--- config.mk ---
export PLATFORM = asap7
export DESIGN_NAME = cmd_frame_responder_flat
export DESIGN_NICKNAME = d
export VERILOG_FILES = /design/src/rtl/comm_pkg.sv /design/src/rtl/cmd_frame_responder_if.sv /design/src/rtl/resp_uart_tx.sv /design/src/rtl/cmd_frame_responder.sv /design/src/flat_wrapper.sv
export SDC_FILE = /design/constraint.sdc
export NUM_CORES = 1
export LEC_CHECK = 0
export BUFFER_PORTS_ARGS = -buffer_cell BUFx2_ASAP7_75t_R
export CORE_MARGIN = 1.2
export CORE_UTILIZATION = 50
export CORNER = WC
export CTS_BUF_LIST = BUFx8_ASAP7_75t_R BUFx16f_ASAP7_75t_R
export DETAILED_ROUTE_END_ITERATION = 10
export GPL_TIMING_DRIVEN = 0
export PLACE_DENSITY = 0.79
export SLEW_MARGIN = 20
export SYNTH_ARGS = -nofsm -noshare
export SYNTH_HDL_FRONTEND = slang
export SYNTH_HIERARCHICAL = 1
export SYNTH_MINIMUM_KEEP_SIZE = 0
export SYNTH_SLANG_ARGS = --single-unit
--- constraint.sdc ---
# times in ps, capacitances in fF
create_clock -name clk -period 635 [get_ports clk]
set_input_delay 127 -clock clk [delete_from_list [all_inputs] [get_ports clk]]
set_output_delay 127 -clock clk [all_outputs]
set_load 0.5 [all_outputs]
--- src/rtl/comm_pkg.sv ---
// Shared definitions for the copter command link: opcodes, the ack byte,
// and the state encodings used by the frame receiver and the response transmitter.
package comm_pkg;

    localparam logic [7:0] REQ_BATT  = 8'h01;
    localparam logic [7:0] SET_PTCH  = 8'h02;
    localparam logic [7:0] SET_ROLL  = 8'h03;
    localparam logic [7:0] SET_YAW   = 8'h04;
    localparam logic [7:0] SET_THRST = 8'h05;
    localparam logic [7:0] CALIBRATE = 8'h06;
    localparam logic [7:0] EMER_LAND = 8'h07;
    localparam logic [7:0] MTRS_OFF  = 8'h08;

    localparam logic [7:0] POS_ACK   = 8'hA5;

    typedef enum logic [1:0] {
        WAIT_CMD = 2'd0,
        WAIT_HI  = 2'd1,
        WAIT_LO  = 2'd2
    } rx_state_t;

    typedef enum logic {
        TX_IDLE  = 1'b0,
        TX_SHIFT = 1'b1
    } tx_state_t;

endpackage

--- src/rtl/cmd_frame_responder_if.sv ---
// Byte-level link between the UART receiver, the command processor and the
// response path. slave is the responder's view, master is the environment's.
interface cmd_frame_responder_if;

    logic [7:0]  rx_byte;
    logic        rx_rdy;
    logic        clr_rx_rdy;
    logic [7:0]  cmd;
    logic [15:0] data;
    logic        cmd_rdy;
    logic        clr_cmd_rdy;
    logic        frame_err;
    logic [7:0]  resp;
    logic        send_resp;
    logic        resp_sent;
    logic        tx_busy;
    logic        TX;

    modport slave (
        input  rx_byte, rx_rdy, clr_cmd_rdy, resp, send_resp,
        output clr_rx_rdy, cmd, data, cmd_rdy, frame_err, resp_sent, tx_busy, TX
    );

    modport master (
        output rx_byte, rx_rdy, clr_cmd_rdy, resp, send_resp,
        input  clr_rx_rdy, cmd, data, cmd_rdy, frame_err, resp_sent, tx_busy, TX
    );

endinterface

--- src/rtl/resp_uart_tx.sv ---
// 8N1 serialiser for the single response byte; one request is taken only
// while idle and completion is flagged during the last cycle of the stop bit.
module resp_uart_tx
    import comm_pkg::*;
#(
    parameter int unsigned BAUD_DIV = 2604
) (
    input  logic       clk,
    input  logic       rst,
    input  logic [7:0] resp,
    input  logic       send_resp,
    output logic       TX,
    output logic       tx_busy,
    output logic       resp_sent
);

    localparam logic [11:0] BAUD_LAST = 12'(BAUD_DIV - 1);
    localparam logic [3:0]  LAST_BIT  = 4'd9;

    tx_state_t   state_q, state_d;
    logic [11:0] baud_q, baud_d;
    logic [3:0]  bit_q, bit_d;
    logic [9:0]  shift_q, shift_d;
    logic        bit_end;
    logic        frame_end;

    assign bit_end   = (baud_q == BAUD_LAST);
    assign frame_end = bit_end && (bit_q == LAST_BIT);

    // NOTE: state registers use non-blocking assignments so every flop samples
    // pre-edge values; blocking here would make results depend on block order.
    always_ff @(posedge clk) begin
        if (rst) begin
            state_q <= TX_IDLE;
        end else begin
            state_q <= state_d;
        end
    end

    // NOTE: every combinational output gets a default before the case so no
    // path leaves it unassigned, which would otherwise infer a latch.
    always_comb begin
        state_d = state_q;
        unique case (state_q)
            TX_IDLE:  if (send_resp) state_d = TX_SHIFT;
            TX_SHIFT: if (frame_end) state_d = TX_IDLE;
            default:  state_d = TX_IDLE;
        endcase
    end

    always_comb begin
        TX        = 1'b1;
        tx_busy   = 1'b0;
        resp_sent = 1'b0;
        if (state_q == TX_SHIFT) begin
            TX        = shift_q[0];
            tx_busy   = 1'b1;
            resp_sent = frame_end;
        end
    end

    // Frame is {stop, data, start}; shifting in ones keeps the line at mark.
    always_comb begin
        baud_d  = '0;
        bit_d   = '0;
        shift_d = shift_q;
        if (state_q == TX_IDLE) begin
            if (send_resp) shift_d = {1'b1, resp, 1'b0};
        end else if (bit_end) begin
            bit_d   = bit_q + 4'd1;
            shift_d = {1'b1, shift_q[9:1]};
        end else begin
            baud_d  = baud_q + 12'd1;
            bit_d   = bit_q;
        end
    end

    always_ff @(posedge clk) begin
        if (rst) begin
            baud_q  <= '0;
            bit_q   <= '0;
            shift_q <= '1;
        end else begin
            baud_q  <= baud_d;
            bit_q   <= bit_d;
            shift_q <= shift_d;
        end
    end

endmodule

--- src/rtl/cmd_frame_responder.sv ---
// Copter-side command link endpoint: builds opcode/hi/lo frames from the UART
// receiver and sends one-byte responses back over the serial line.
module cmd_frame_responder
    import comm_pkg::*;
#(
    parameter int unsigned BAUD_DIV  = 2604,
    parameter logic [21:0] FRAME_TMO = 22'd2500000
) (
    input  logic                   clk,
    input  logic                   rst,
    cmd_frame_responder_if.slave   bus
);

    localparam logic [21:0] TMO_LAST = FRAME_TMO - 22'd1;

    rx_state_t   state_q, state_d;
    logic [7:0]  op_q, op_d;
    logic [7:0]  hi_q, hi_d;
    logic [7:0]  cmd_q, cmd_d;
    logic [15:0] data_q, data_d;
    logic        cmd_rdy_q, cmd_rdy_d;
    logic [21:0] tmo_q, tmo_d;
    logic        frame_err_q, frame_err_d;

    logic accept;
    logic ld_op, ld_hi, ld_frame;
    logic tmo_hit;

    assign accept  = bus.rx_rdy;
    assign tmo_hit = (state_q != WAIT_CMD) && !accept && (tmo_q == TMO_LAST);

    always_ff @(posedge clk) begin
        if (rst) begin
            state_q <= WAIT_CMD;
        end else begin
            state_q <= state_d;
        end
    end

    always_comb begin
        state_d = state_q;
        unique case (state_q)
            WAIT_CMD: if (accept) state_d = WAIT_HI;
            WAIT_HI: begin
                if (accept)       state_d = WAIT_LO;
                else if (tmo_hit) state_d = WAIT_CMD;
            end
            WAIT_LO: begin
                if (accept || tmo_hit) state_d = WAIT_CMD;
            end
            default: state_d = WAIT_CMD;
        endcase
    end

    always_comb begin
        bus.clr_rx_rdy = accept;
        ld_op          = accept && (state_q == WAIT_CMD);
        ld_hi          = accept && (state_q == WAIT_HI);
        ld_frame       = accept && (state_q == WAIT_LO);
    end

    // A completed frame overrides a same-cycle consumer clear.
    always_comb begin
        op_d        = ld_op ? bus.rx_byte : op_q;
        hi_d        = ld_hi ? bus.rx_byte : hi_q;
        cmd_d       = ld_frame ? op_q : cmd_q;
        data_d      = ld_frame ? {hi_q, bus.rx_byte} : data_q;
        frame_err_d = tmo_hit;

        cmd_rdy_d = cmd_rdy_q;
        if (bus.clr_cmd_rdy || ld_op) cmd_rdy_d = 1'b0;
        if (ld_frame)                 cmd_rdy_d = 1'b1;

        if (accept || state_q == WAIT_CMD || tmo_hit) tmo_d = '0;
        else                                          tmo_d = tmo_q + 22'd1;
    end

    always_ff @(posedge clk) begin
        if (rst) begin
            op_q        <= '0;
            hi_q        <= '0;
            cmd_q       <= '0;
            data_q      <= '0;
            cmd_rdy_q   <= 1'b0;
            tmo_q       <= '0;
            frame_err_q <= 1'b0;
        end else begin
            op_q        <= op_d;
            hi_q        <= hi_d;
            cmd_q       <= cmd_d;
            data_q      <= data_d;
            cmd_rdy_q   <= cmd_rdy_d;
            tmo_q       <= tmo_d;
            frame_err_q <= frame_err_d;
        end
    end

    assign bus.cmd       = cmd_q;
    assign bus.data      = data_q;
    assign bus.cmd_rdy   = cmd_rdy_q;
    assign bus.frame_err = frame_err_q;

    resp_uart_tx #(
        .BAUD_DIV (BAUD_DIV)
    ) u_tx (
        .clk       (clk),
        .rst       (rst),
        .resp      (bus.resp),
        .send_resp (bus.send_resp),
        .TX        (bus.TX),
        .tx_busy   (bus.tx_busy),
        .resp_sent (bus.resp_sent)
    );

endmodule

--- src/flat_wrapper.sv ---
// flat-port wrapper written by rule: the top's interface ports become plain ports
module cmd_frame_responder_flat import comm_pkg::*;
#(
    parameter int unsigned BAUD_DIV  = 2604,
    parameter logic [21:0] FRAME_TMO = 22'd2500000
)
  (clk, rst, bus_rx_byte, bus_rx_rdy, bus_clr_cmd_rdy, bus_resp, bus_send_resp, bus_clr_rx_rdy, bus_cmd, bus_data, bus_cmd_rdy, bus_frame_err, bus_resp_sent, bus_tx_busy, bus_TX);
  cmd_frame_responder_if bus_i ();
  input  logic clk;
  input  logic rst;
  input wire logic [$bits(bus_i.rx_byte)-1:0] bus_rx_byte;
  input wire logic [$bits(bus_i.rx_rdy)-1:0] bus_rx_rdy;
  input wire logic [$bits(bus_i.clr_cmd_rdy)-1:0] bus_clr_cmd_rdy;
  input wire logic [$bits(bus_i.resp)-1:0] bus_resp;
  input wire logic [$bits(bus_i.send_resp)-1:0] bus_send_resp;
  output wire logic [$bits(bus_i.clr_rx_rdy)-1:0] bus_clr_rx_rdy;
  output wire logic [$bits(bus_i.cmd)-1:0] bus_cmd;
  output wire logic [$bits(bus_i.data)-1:0] bus_data;
  output wire logic [$bits(bus_i.cmd_rdy)-1:0] bus_cmd_rdy;
  output wire logic [$bits(bus_i.frame_err)-1:0] bus_frame_err;
  output wire logic [$bits(bus_i.resp_sent)-1:0] bus_resp_sent;
  output wire logic [$bits(bus_i.tx_busy)-1:0] bus_tx_busy;
  output wire logic [$bits(bus_i.TX)-1:0] bus_TX;
  assign bus_i.rx_byte = bus_rx_byte;
  assign bus_i.rx_rdy = bus_rx_rdy;
  assign bus_i.clr_cmd_rdy = bus_clr_cmd_rdy;
  assign bus_i.resp = bus_resp;
  assign bus_i.send_resp = bus_send_resp;
  assign bus_clr_rx_rdy = bus_i.clr_rx_rdy;
  assign bus_cmd = bus_i.cmd;
  assign bus_data = bus_i.data;
  assign bus_cmd_rdy = bus_i.cmd_rdy;
  assign bus_frame_err = bus_i.frame_err;
  assign bus_resp_sent = bus_i.resp_sent;
  assign bus_tx_busy = bus_i.tx_busy;
  assign bus_TX = bus_i.TX;
  cmd_frame_responder #(.BAUD_DIV(BAUD_DIV), .FRAME_TMO(FRAME_TMO)) u_core (.clk(clk), .rst(rst), .bus(bus_i));
endmodule
==> impl_metrics.env, run 1 <==
export IMPL_fin_crit_sh=0.8525
export IMPL_r2r_start="u_core/tmo_q[0]"
export IMPL_r2r_cells=5
export IMPL_syn_instance_count=509
export IMPL_switchingPower_uw=60.36
export IMPL_routabilityCongestion=0.4984
export IMPL_wl_m4_um=80
export IMPL_cts_root_buf="BUFx8"
export IMPL_max_freq_mhz=1847
export IMPL_grt_start_max_net_pins=15
export IMPL_syn2layout_area_growth_pct=13.46
export IMPL_p_sw_frac=0.2206
export IMPL_top_layer="M5"
export IMPL_cts_tree="done"
export IMPL_cts_hold_buffers=0
export IMPL_vias=4336
export IMPL_cellPowerDensity_nw_per_um2=3805
export IMPL_crit_path_end="bus_resp_sent"
export IMPL_wl_um=1066
export IMPL_crit_path_start="u_core/u_tx/baud_q[1]"
export IMPL_power_frac_seq=0.524
export IMPL_tns_ps=0
export IMPL_synth_cell_types=32
export IMPL_cts_setup_buffers=0
export IMPL_wl_m3_um=522
export IMPL_rsz0062_at_grt="no"
export IMPL_finalHoldViolations=0
export IMPL_endpoint_kind="output pin"
export IMPL_syn_area_per_cell_um2=0.1245
export IMPL_vias_per_cell=6.600
export IMPL_reg2reg_to="u_core/tmo_q[16]"
export IMPL_grt_overflow_total=0
export IMPL_clock_power_share=0.368
export IMPL_initial_core_util=0.5122
export IMPL_diodes=0
export IMPL_grt_pass1_wl_um=1764
export IMPL_ys_ff_latch=92
export IMPL_p_int_uw=212.3
export IMPL_nNetsFinal=591
export IMPL_cap_violations=0
export IMPL_finalSetupViolCount=0
export IMPL_numCtsBuffers=9
export IMPL_drc=0
export IMPL_grt_pass1_vias=4012
export IMPL_fin_crit_ps=541.3
export IMPL_hpwl_um=795.4
export IMPL_dp_cells=641
export IMPL_crit_arrival_ps=414
export IMPL_syn_area_um2=63.38
export IMPL_port_buffers=50
export IMPL_cts_sinks=92
export IMPL_ir_drop_mv=2.721
export IMPL_wl_m2_um=429
export IMPL_die_x_um=13.66
export IMPL_cts_htree_levels=3
export IMPL_skew_ps=4.447
export IMPL_power_leakage_uw=0.9797
export IMPL_clkTransAtPathRegs_ps=26
export IMPL_clockBufferDepth=2
export IMPL_postRouteAntennaNets=0
export IMPL_grtUsageTotal=0.07165
export IMPL_ys_warn_count=34
export IMPL_hold_class="primary input to flop"
export IMPL_pin_count=51
export IMPL_slew_violations=0
export IMPL_drive_above_1_share=0.4070
export IMPL_cp_required_ps=508
export IMPL_wl_per_cell_um=1.623
export IMPL_cts_resized=0
export IMPL_critPathLaunchType="flop"
export IMPL_p_comb_frac=0.108
export IMPL_status="completed"
export IMPL_core_area_um2=123.7
export IMPL_reg2reg_slack_ps=185
export IMPL_tightest_slew_ps=120.5
export IMPL_drt_initial_drc_count=116
export IMPL_slew_headroom=0.6236
export IMPL_clock_latency_ps=77
export IMPL_syn_num_nets=530
export IMPL_chipHeight_um=13.66
export IMPL_ys_seq_area_frac=0.4233
export IMPL_path_max_fanout=6
export IMPL_fillers=653
export IMPL_die_area_um2=186.5
export IMPL_finalNonFillerCells=657
export IMPL_drt_pass1_iter_count=3
export IMPL_critPathKind="flop to output pin"
export IMPL_rows=41
==> synth_stat cells, drive strengths merged <==
cell type,count,area share
DFFHQN,92,0.42
BUF,71,0.086
INV,70,0.049
OA211,47,0.086
AO21,40,0.055
NAND2,35,0.048
AND3,25,0.035
AND2,23,0.032
OR3,22,0.030
OR4,13,0.021
NOR2,11,0.015
AND4,9,0.015
OA21,9,0.014
AO221,7,0.016
OR2,7,0.0097
OAI21,6,0.011
XNOR2,6,0.015
XOR2,4,0.010
AOI21,3,0.0055
AND5,2,0.0037
OR5,2,0.0037
AOI211,1,0.0028
AOI221,1,0.0032
AOI22,1,0.0023
NOR3,1,0.0025
OA31,1,0.0035
==> logic make-up after synthesis <==
logic type / after synthesis / share of synthesized area
flops: 92 / 0.4233
xor+xnor: 10 / 0.02553
compound gates: 116 / 0.2006
simple gates: 150 / 0.2156
buf+inv: 141 / 0.1350
==> power groups by stage <==
stage / Clock, uW / Combinational [uW] / Sequential, uW
floorplan: 0 / 23.3 / 148
global placement: 0 / 29.2 / 148
detailed placement: 0 / 29.6 / 148
CTS: 102 / 29.7 / 143
global route: 106 / 31.1 / 143
finish: 101 / 29.6 / 143
==> per-layer routing <==
layer	track usage	vias up
M5	0.02082	0
M6	0	0
M3	0.1427	187
M2	0.1653	2317
M7	0	-
M4	0.02100	36
M1	-	1796
==> registers in the layout, indices dropped and copies added (netlist names) <==
| register | count |
|---|---|
| u_core/hi_q | 8 |
| u_core/u_tx/state_q | 1 |
| u_core/u_tx/bit_q | 4 |
| u_core/bus.frame_err | 1 |
| u_core/tmo_q | 22 |
| u_core/state_q | 2 |
| u_core/bus.cmd_rdy | 1 |
| u_core/op_q | 8 |
| u_core/u_tx/baud_q | 12 |
| u_core/bus.cmd | 8 |
| u_core/bus.data | 16 |
| u_core/u_tx/shift_q | 9 |
==> stage by stage <==
stage	util	hold WS [ps]	setup slack [ps]	power (uW)	instance area, um2
after detailed placement	0.5610	97.25	177.6	177.6	69.42
after floorplan	-	92.27	198.3	171.2	63.38
after global placement	0.5610	96.00	176.9	177.2	69.42
final	0.5811	81.21	93.69	273.6	71.91
after CTS	0.5811	81.19	93.29	275.1	71.91
after global routing	0.5811	79.86	78.56	280.3	71.91
==> worst max-delay path: stages (launching register included) <==
cell and delay [ps]:
DFFHQNx1 112, NOR3x1 35, AND4x1 75, AND3x1 56, AND2x2 34, BUFx2 25
==> layout by cell type (no fill, tap or decap), drive strengths merged, types with 2 or more instances in the layout <==
cell type  count
AND2          23
AND3          25
AND4           9
AND5           2
AO21          40
AO221          7
AOI21          3
BUF          133
DFFHQN        92
INV           74
NAND2         35
NOR2          11
OA21           9
OA211         47
OAI21          6
OR2            7
OR3           22
OR4           13
OR5            2
XNOR2          6
XOR2           4
==> cell type report <==
| class | instances | area, um2 | area share |
|---|---|---|---|
| Multi-Input combinational cell | 276 | 27.99 | 0.3893 |
| Sequential cell | 92 | 26.83 | 0.3731 |
| Buffer | 71 | 5.482 | 0.07624 |
| Timing Repair Buffer | 50 | 3.645 | 0.05069 |
| Inverter | 70 | 3.076 | 0.04278 |
| Tap cell | 82 | 2.391 | 0.03325 |
| Clock buffer | 12 | 2.245 | 0.03122 |
| Clock inverter | 4 | 0.2479 | 0.003447 |
==> worst min path at each step <==
stage / from / end / slack (ps) / depth (start not counted)
5_1_grt: rst / u_core/bus.cmd_rdy / 80 / 2
3_5_place_dp: u_core/bus.cmd_rdy / u_core/bus.cmd_rdy / 97 / 2
3_3_place_gp: u_core/bus.cmd_rdy / u_core/bus.cmd_rdy / 96 / 2
4_1_cts: rst / u_core/bus.cmd_rdy / 81 / 2
2_1_floorplan: u_core/bus.cmd_rdy / u_core/bus.cmd_rdy / 92 / 2
6_report: rst / u_core/bus.cmd_rdy / 81 / 2
Note: power is estimated with default switching activity, not from simulation.
==> run 2: changes to the inputs <==
- BUFFER_PORTS_ARGS: -buffer_cell BUFx2_ASAP7_75t_R -> default
- CELL_PAD_IN_SITES_DETAIL_PLACEMENT: default -> 0
- CELL_PAD_IN_SITES_GLOBAL_PLACEMENT: default -> 1
- CORE_MARGIN: 1.2 -> default
- DONT_BUFFER_PORTS: default -> 1
- PLACE_DENSITY: 0.79 -> 0.9
==> run 2 against run 1 <==
  * Combinational power is 13% lower
  * Worst setup slack better by 27 ps
  * Die area is 5.8% lower
  * Via count is 5.5% lower
  * Fmax is 5.2% higher
  * Wire length is 1.5% lower
  * Critical path depth is 1 lower
  * Hold slack worse by 48 ps
  * Cell area is 5.3% lower
  * Global-route usage is 0.26 points higher
  * Count of clock-buffer cells in the layout is 2 lower
  * Core utilization is 3.3 points lower
==> impl_metrics.env, run 2 (synthesized netlist as in run 1, its figures left out) <==
export IMPL_status="completed"
export IMPL_cp_cell_sequence="NOR3x1, AND4x1, AND3x1, AND2x2"
export IMPL_routabilityCongestion=0.5295
export IMPL_cts_resized=0
export IMPL_rows=41
export IMPL_cts_hold_buffers=0
export IMPL_drc=0
export IMPL_rsz0062_at_grt="no"
export IMPL_cts_tree="done"
export IMPL_slowest_delay_ps=113
export IMPL_grtUsageTotal=0.07424
export IMPL_pin_count=51
export IMPL_slew_violations=0
export IMPL_grt_pass1_vias=3879
export IMPL_cellPowerDensity_nw_per_um2=3905
export IMPL_grt_start_max_net_pins=16
export IMPL_slowest_stage="DFFHQNx1"
export IMPL_postRouteAntennaNets=0
export IMPL_clockBufferDepth=2
export IMPL_hold_start="rst"
export IMPL_hpwl_um=769.9
export IMPL_slew_headroom=0.6327
export IMPL_syn2layout_area_growth_pct=7.454
export IMPL_fin_crit_sh=0.8102
export IMPL_max_freq_mhz=1944
export IMPL_vias_per_cell=6.750
export IMPL_numCtsBuffers=9
export IMPL_grt_pass1_wl_um=1717
export IMPL_drt_initial_drc_count=90
export IMPL_drt_pass1_iter_count=4
export IMPL_finalHoldViolations=0
export IMPL_cts_htree_levels=3
export IMPL_core_area_um2=124.3
export IMPL_critPathKind="flop to output pin"
export IMPL_die_area_um2=175.8
export IMPL_endpoint_kind="output pin"
export IMPL_ir_drop_mv=2.274
export IMPL_critPathLaunchType="flop"
export IMPL_cts_setup_buffers=0
export IMPL_cts_root_buf="BUFx8"
export IMPL_port_buffers=0
export IMPL_top_register="u_core/tmo_q"
export IMPL_cts_sinks=92
export IMPL_crit_arrival_ps=388
export IMPL_path_max_fanout=6
export IMPL_die_x_um=13.26
export IMPL_power_leakage_uw=0.8967
export IMPL_tightest_slew_ps=117.5
export IMPL_tns_ps=0
export IMPL_wl_per_cell_um=1.730
export IMPL_hold_class="primary input to flop"
export IMPL_finalNonFillerCells=607
export IMPL_dp_cells=591
export IMPL_crit_family="simple AND/OR/NAND/NOR gates"
export IMPL_drive_above_1_share=0.3524
export IMPL_diodes=0
export IMPL_finalSetupViolCount=0
export IMPL_vias=4097
export IMPL_cp_required_ps=508
export IMPL_grt_overflow_total=0
export IMPL_crit_path_start="u_core/u_tx/baud_q[1]"
export IMPL_largest_reg_flops=22
export IMPL_initial_core_util=0.5097
export IMPL_layout_commonest_cell="DFFHQNx1"
export IMPL_power_uw=265.9
export IMPL_final_cell_mix="DFFHQNx1 (92), INVx1 (70), BUFx2 (62)"
export IMPL_chipHeight_um=13.26
export IMPL_wl_um=1050
export IMPL_clock_latency_ps=78
export IMPL_crit_buf_inv=0
export IMPL_cap_violations=0
export IMPL_clkTransAtPathRegs_ps=28
export IMPL_post_route_util=0.5477
export IMPL_fin_crit_ps=514.5
export IMPL_skew_ps=5.474
export IMPL_nNetsFinal=541
export IMPL_r2r_start="u_core/tmo_q[0]"
[run 2: stage by stage]
stage	hold slack [ps]	cell area, um2	setup WS, ps
after floorplan	92.27	63.38	198.3
after global placement	94.99	65.77	182.5
after detailed placement	95.40	65.77	179.9
after CTS	31.29	68.10	115.8
after global routing	28.93	68.10	99.07
final	33.61	68.10	120.5
[run 2: area by class of cell]
class / instances / area, um2
inverter: 70 / 3.076
tap: 82 / 2.391
multi-input combinational: 276 / 27.99
clock inverter: 6 / 0.4374
sequential: 92 / 26.83
clock buffer: 10 / 1.895
fill: 667 / 56.24
buffer: 71 / 5.482
[run 2: layer usage]
metal  wire length (um)  share of wire  global-route usage  vias up
M2                  425           0.40              0.1624     2190
M7                    0              0                   0        -
M1                    -              -                   -     1696
M4                   73          0.070             0.02743       57
M5                   59          0.056             0.03473        0
M3                  492           0.47              0.1420      154
M6                    0              0                   0        0
[run 2: worst register-to-register path, stage delays in order (launching register included)]
cell and delay, ps:
DFFHQNx1 108, OR4x1 87, OR4x1 87, OR4x1 73, XOR2x2 54, AND2x2 28
[run 2: where the power goes]
group | switching, uW | total, uW | leakage (uW) | internal, uW
Combinational | 11.8 | 25.9 | 0.610 | 13.4
Clock | 47.8 | 96.8 | 0.0431 | 49.0
Sequential | 2.19 | 143 | 0.243 | 141
[run 2: worst paths after layout]
path,to,slack (ps),cells after the start
min,u_core/state_q[1],34,1
min reg2reg,u_core/bus.cmd_rdy,97,2
max,bus_resp_sent,120,4
max reg2reg,u_core/tmo_q[16],180,5
==> run 3: changes to the inputs <==
- CORE_UTILIZATION: 50 -> 45
- PLACE_DENSITY: 0.9 -> 0.86
- clock period: 635 -> 460 ps (I/O delays scaled with it)
==> run 3 against run 2 <==
  * Sequential share of layout area shrank 1.1 points
  * Highest routed layer unchanged
  * First-iteration DRC count grew 36%
  * Clock power grew 65%
  * Worst setup slack lost 110 ps
  * Core utilization shrank 3.7 points
  * Critical endpoint is now u_core/tmo_q[16]
  * Count of clock-buffer cells in the layout grew 3
  * Hold slack lost 12 ps
  * Die area grew 9.4%
  * Cell area grew 3.0%
  * Total power grew 48%
==> impl_metrics.env, run 3 (synthesized netlist as in run 1, its figures left out) <==
export IMPL_numCtsBuffers=9
export IMPL_multi_input_area_um2=28.02
export IMPL_wl_per_cell_um=1.767
export IMPL_syn2layout_area_growth_pct=10.67
export IMPL_timing_hold_ws_ps=22.05
export IMPL_cts_sinks=92
export IMPL_routabilityCongestion=0.5293
export IMPL_die_area_um2=192.3
export IMPL_reg2reg_slack_ps=9
export IMPL_clockBufferDepth=2
export IMPL_clkTransAtPathRegs_ps=30
export IMPL_rsz0062_at_grt="yes"
export IMPL_slew_violations=0
export IMPL_finalHoldViolations=0
export IMPL_core_area_um2=137.3
export IMPL_finalSetupViolCount=0
export IMPL_clock_latency_ps=81
export IMPL_hold_class="primary input to flop"
export IMPL_ir_drop_mv=2.316
export IMPL_grt_start_max_net_pins=17
export IMPL_cts_htree_levels=3
export IMPL_grt_pass1_vias=3873
export IMPL_final_cell_mix="DFFHQNx1 (92), BUFx2 (77), INVx1 (69)"
export IMPL_critPathLaunchType="flop"
export IMPL_rows=43
export IMPL_cellPowerDensity_nw_per_um2=5609
export IMPL_fillers=714
export IMPL_grt_overflow_total=0
export IMPL_vias=4207
export IMPL_cp_required_ps=520
export IMPL_chipHeight_um=13.87
export IMPL_hpwl_um=800
export IMPL_pin_count=51
export IMPL_layout_commonest_cell="DFFHQNx1"
export IMPL_finalNonFillerCells=626
export IMPL_vias_per_cell=6.720
export IMPL_drive_above_1_share=0.3759
export IMPL_power_leakage_uw=0.9345
export IMPL_cts_root_buf="BUFx8"
export IMPL_cap_violations=0
export IMPL_max_freq_mhz=2215
export IMPL_largest_reg_flops=22
export IMPL_placed_cell_area_um2=65.89
export IMPL_diodes=0
export IMPL_fin_area_um2=70.14
export IMPL_fin_crit_ps=451.5
export IMPL_slowest_delay_ps=107
export IMPL_status="completed"
export IMPL_grt_pass1_wl_um=1790
export IMPL_endpoint_kind="flop"
export IMPL_cts_tree="done"
export IMPL_die_x_um=13.87
export IMPL_critPathKind="flop to flop"
export IMPL_post_route_util=0.5109
export IMPL_wl_um=1106
export IMPL_port_buffers=0
export IMPL_top_register="u_core/tmo_q"
export IMPL_seq_area_um2=26.83
export IMPL_dp_cells=595
export IMPL_postRouteAntennaNets=0
export IMPL_drt_initial_drc_count=122
export IMPL_drc=0
export IMPL_tightest_slew_ps=115.3
export IMPL_crit_arrival_ps=511
export IMPL_nNetsFinal=556
export IMPL_path_max_fanout=6
export IMPL_slowest_stage="DFFHQNx1"
export IMPL_drt_pass1_iter_count=2
export IMPL_cp_cell_sequence="OR4x1, OR4x1, OR4x1, XOR2x2, AND2x2"
export IMPL_critPathMostFrequentCell="OR4x1"
export IMPL_grtUsageTotal=0.07136
export IMPL_skew_ps=6.368
export IMPL_slew_headroom=0.6396
export IMPL_fin_crit_sh=0.9814
export IMPL_initial_core_util=0.4616
## run 3: per-stage QoR
step	total power, uW	setup slack (ps)	setup TNS (ps)
after floorplan	236.0	23.31	0
after global placement	239.4	7.357	0
after detailed placement	239.9	4.524	0
after CTS	395.8	0.4337	0
after global routing	403.6	-2.126	-3.266
final	393.4	8.546	0
## run 3: worst paths after layout
kind | from | to | depth (start not counted)
worst max-delay path | u_core/tmo_q[0] | u_core/tmo_q[16] | 5
worst min-delay path | bus_clr_cmd_rdy | u_core/bus.cmd_rdy | 2
worst max register to register | u_core/tmo_q[0] | u_core/tmo_q[16] | 5
worst min register to register | u_core/bus.cmd_rdy | u_core/bus.cmd_rdy | 2
## run 3: repair_timing
item | 4_1_cts | 5_1_grt
pin swaps | 1 | 2
hold buffers | 1 | 0
resized for setup | 2 | 0
setup buffers | 3 | 11
endpoints found under the hold margin | 2 | 0
endpoints found under the setup margin | 1 | 2
## run 3: critical path, delay by kind of cell, from the launching register on
kind                      cells  cell delay, ps
and+or+nand+nor               4             269
xor gates and xnor gates      1              55
DFF                           1             107
## run 3: power by group
part	switching [uW]	internal (uW)	total (uW)	leakage (uW)
clock network	69.1	90.5	160	0.0567
registers	2.93	194	197	0.243
logic	16.9	18.9	36.4	0.634
## run 3: layout make-up
type	count	share of cell area
tap	86	0.03575
multi-input combinational	276	0.3995
clock inverter	3	0.008106
clock buffer	13	0.03658
buffer	71	0.07815
inverter	70	0.04386
sequential	92	0.3825
timing repair buffer	15	0.01559
## run 3: layer usage
metal	global-route usage	wire length [um]
M2	0.1519	435
M3	0.1441	544
M4	0.02913	86
M5	0.02397	39
M6	0	0
M7	0	0
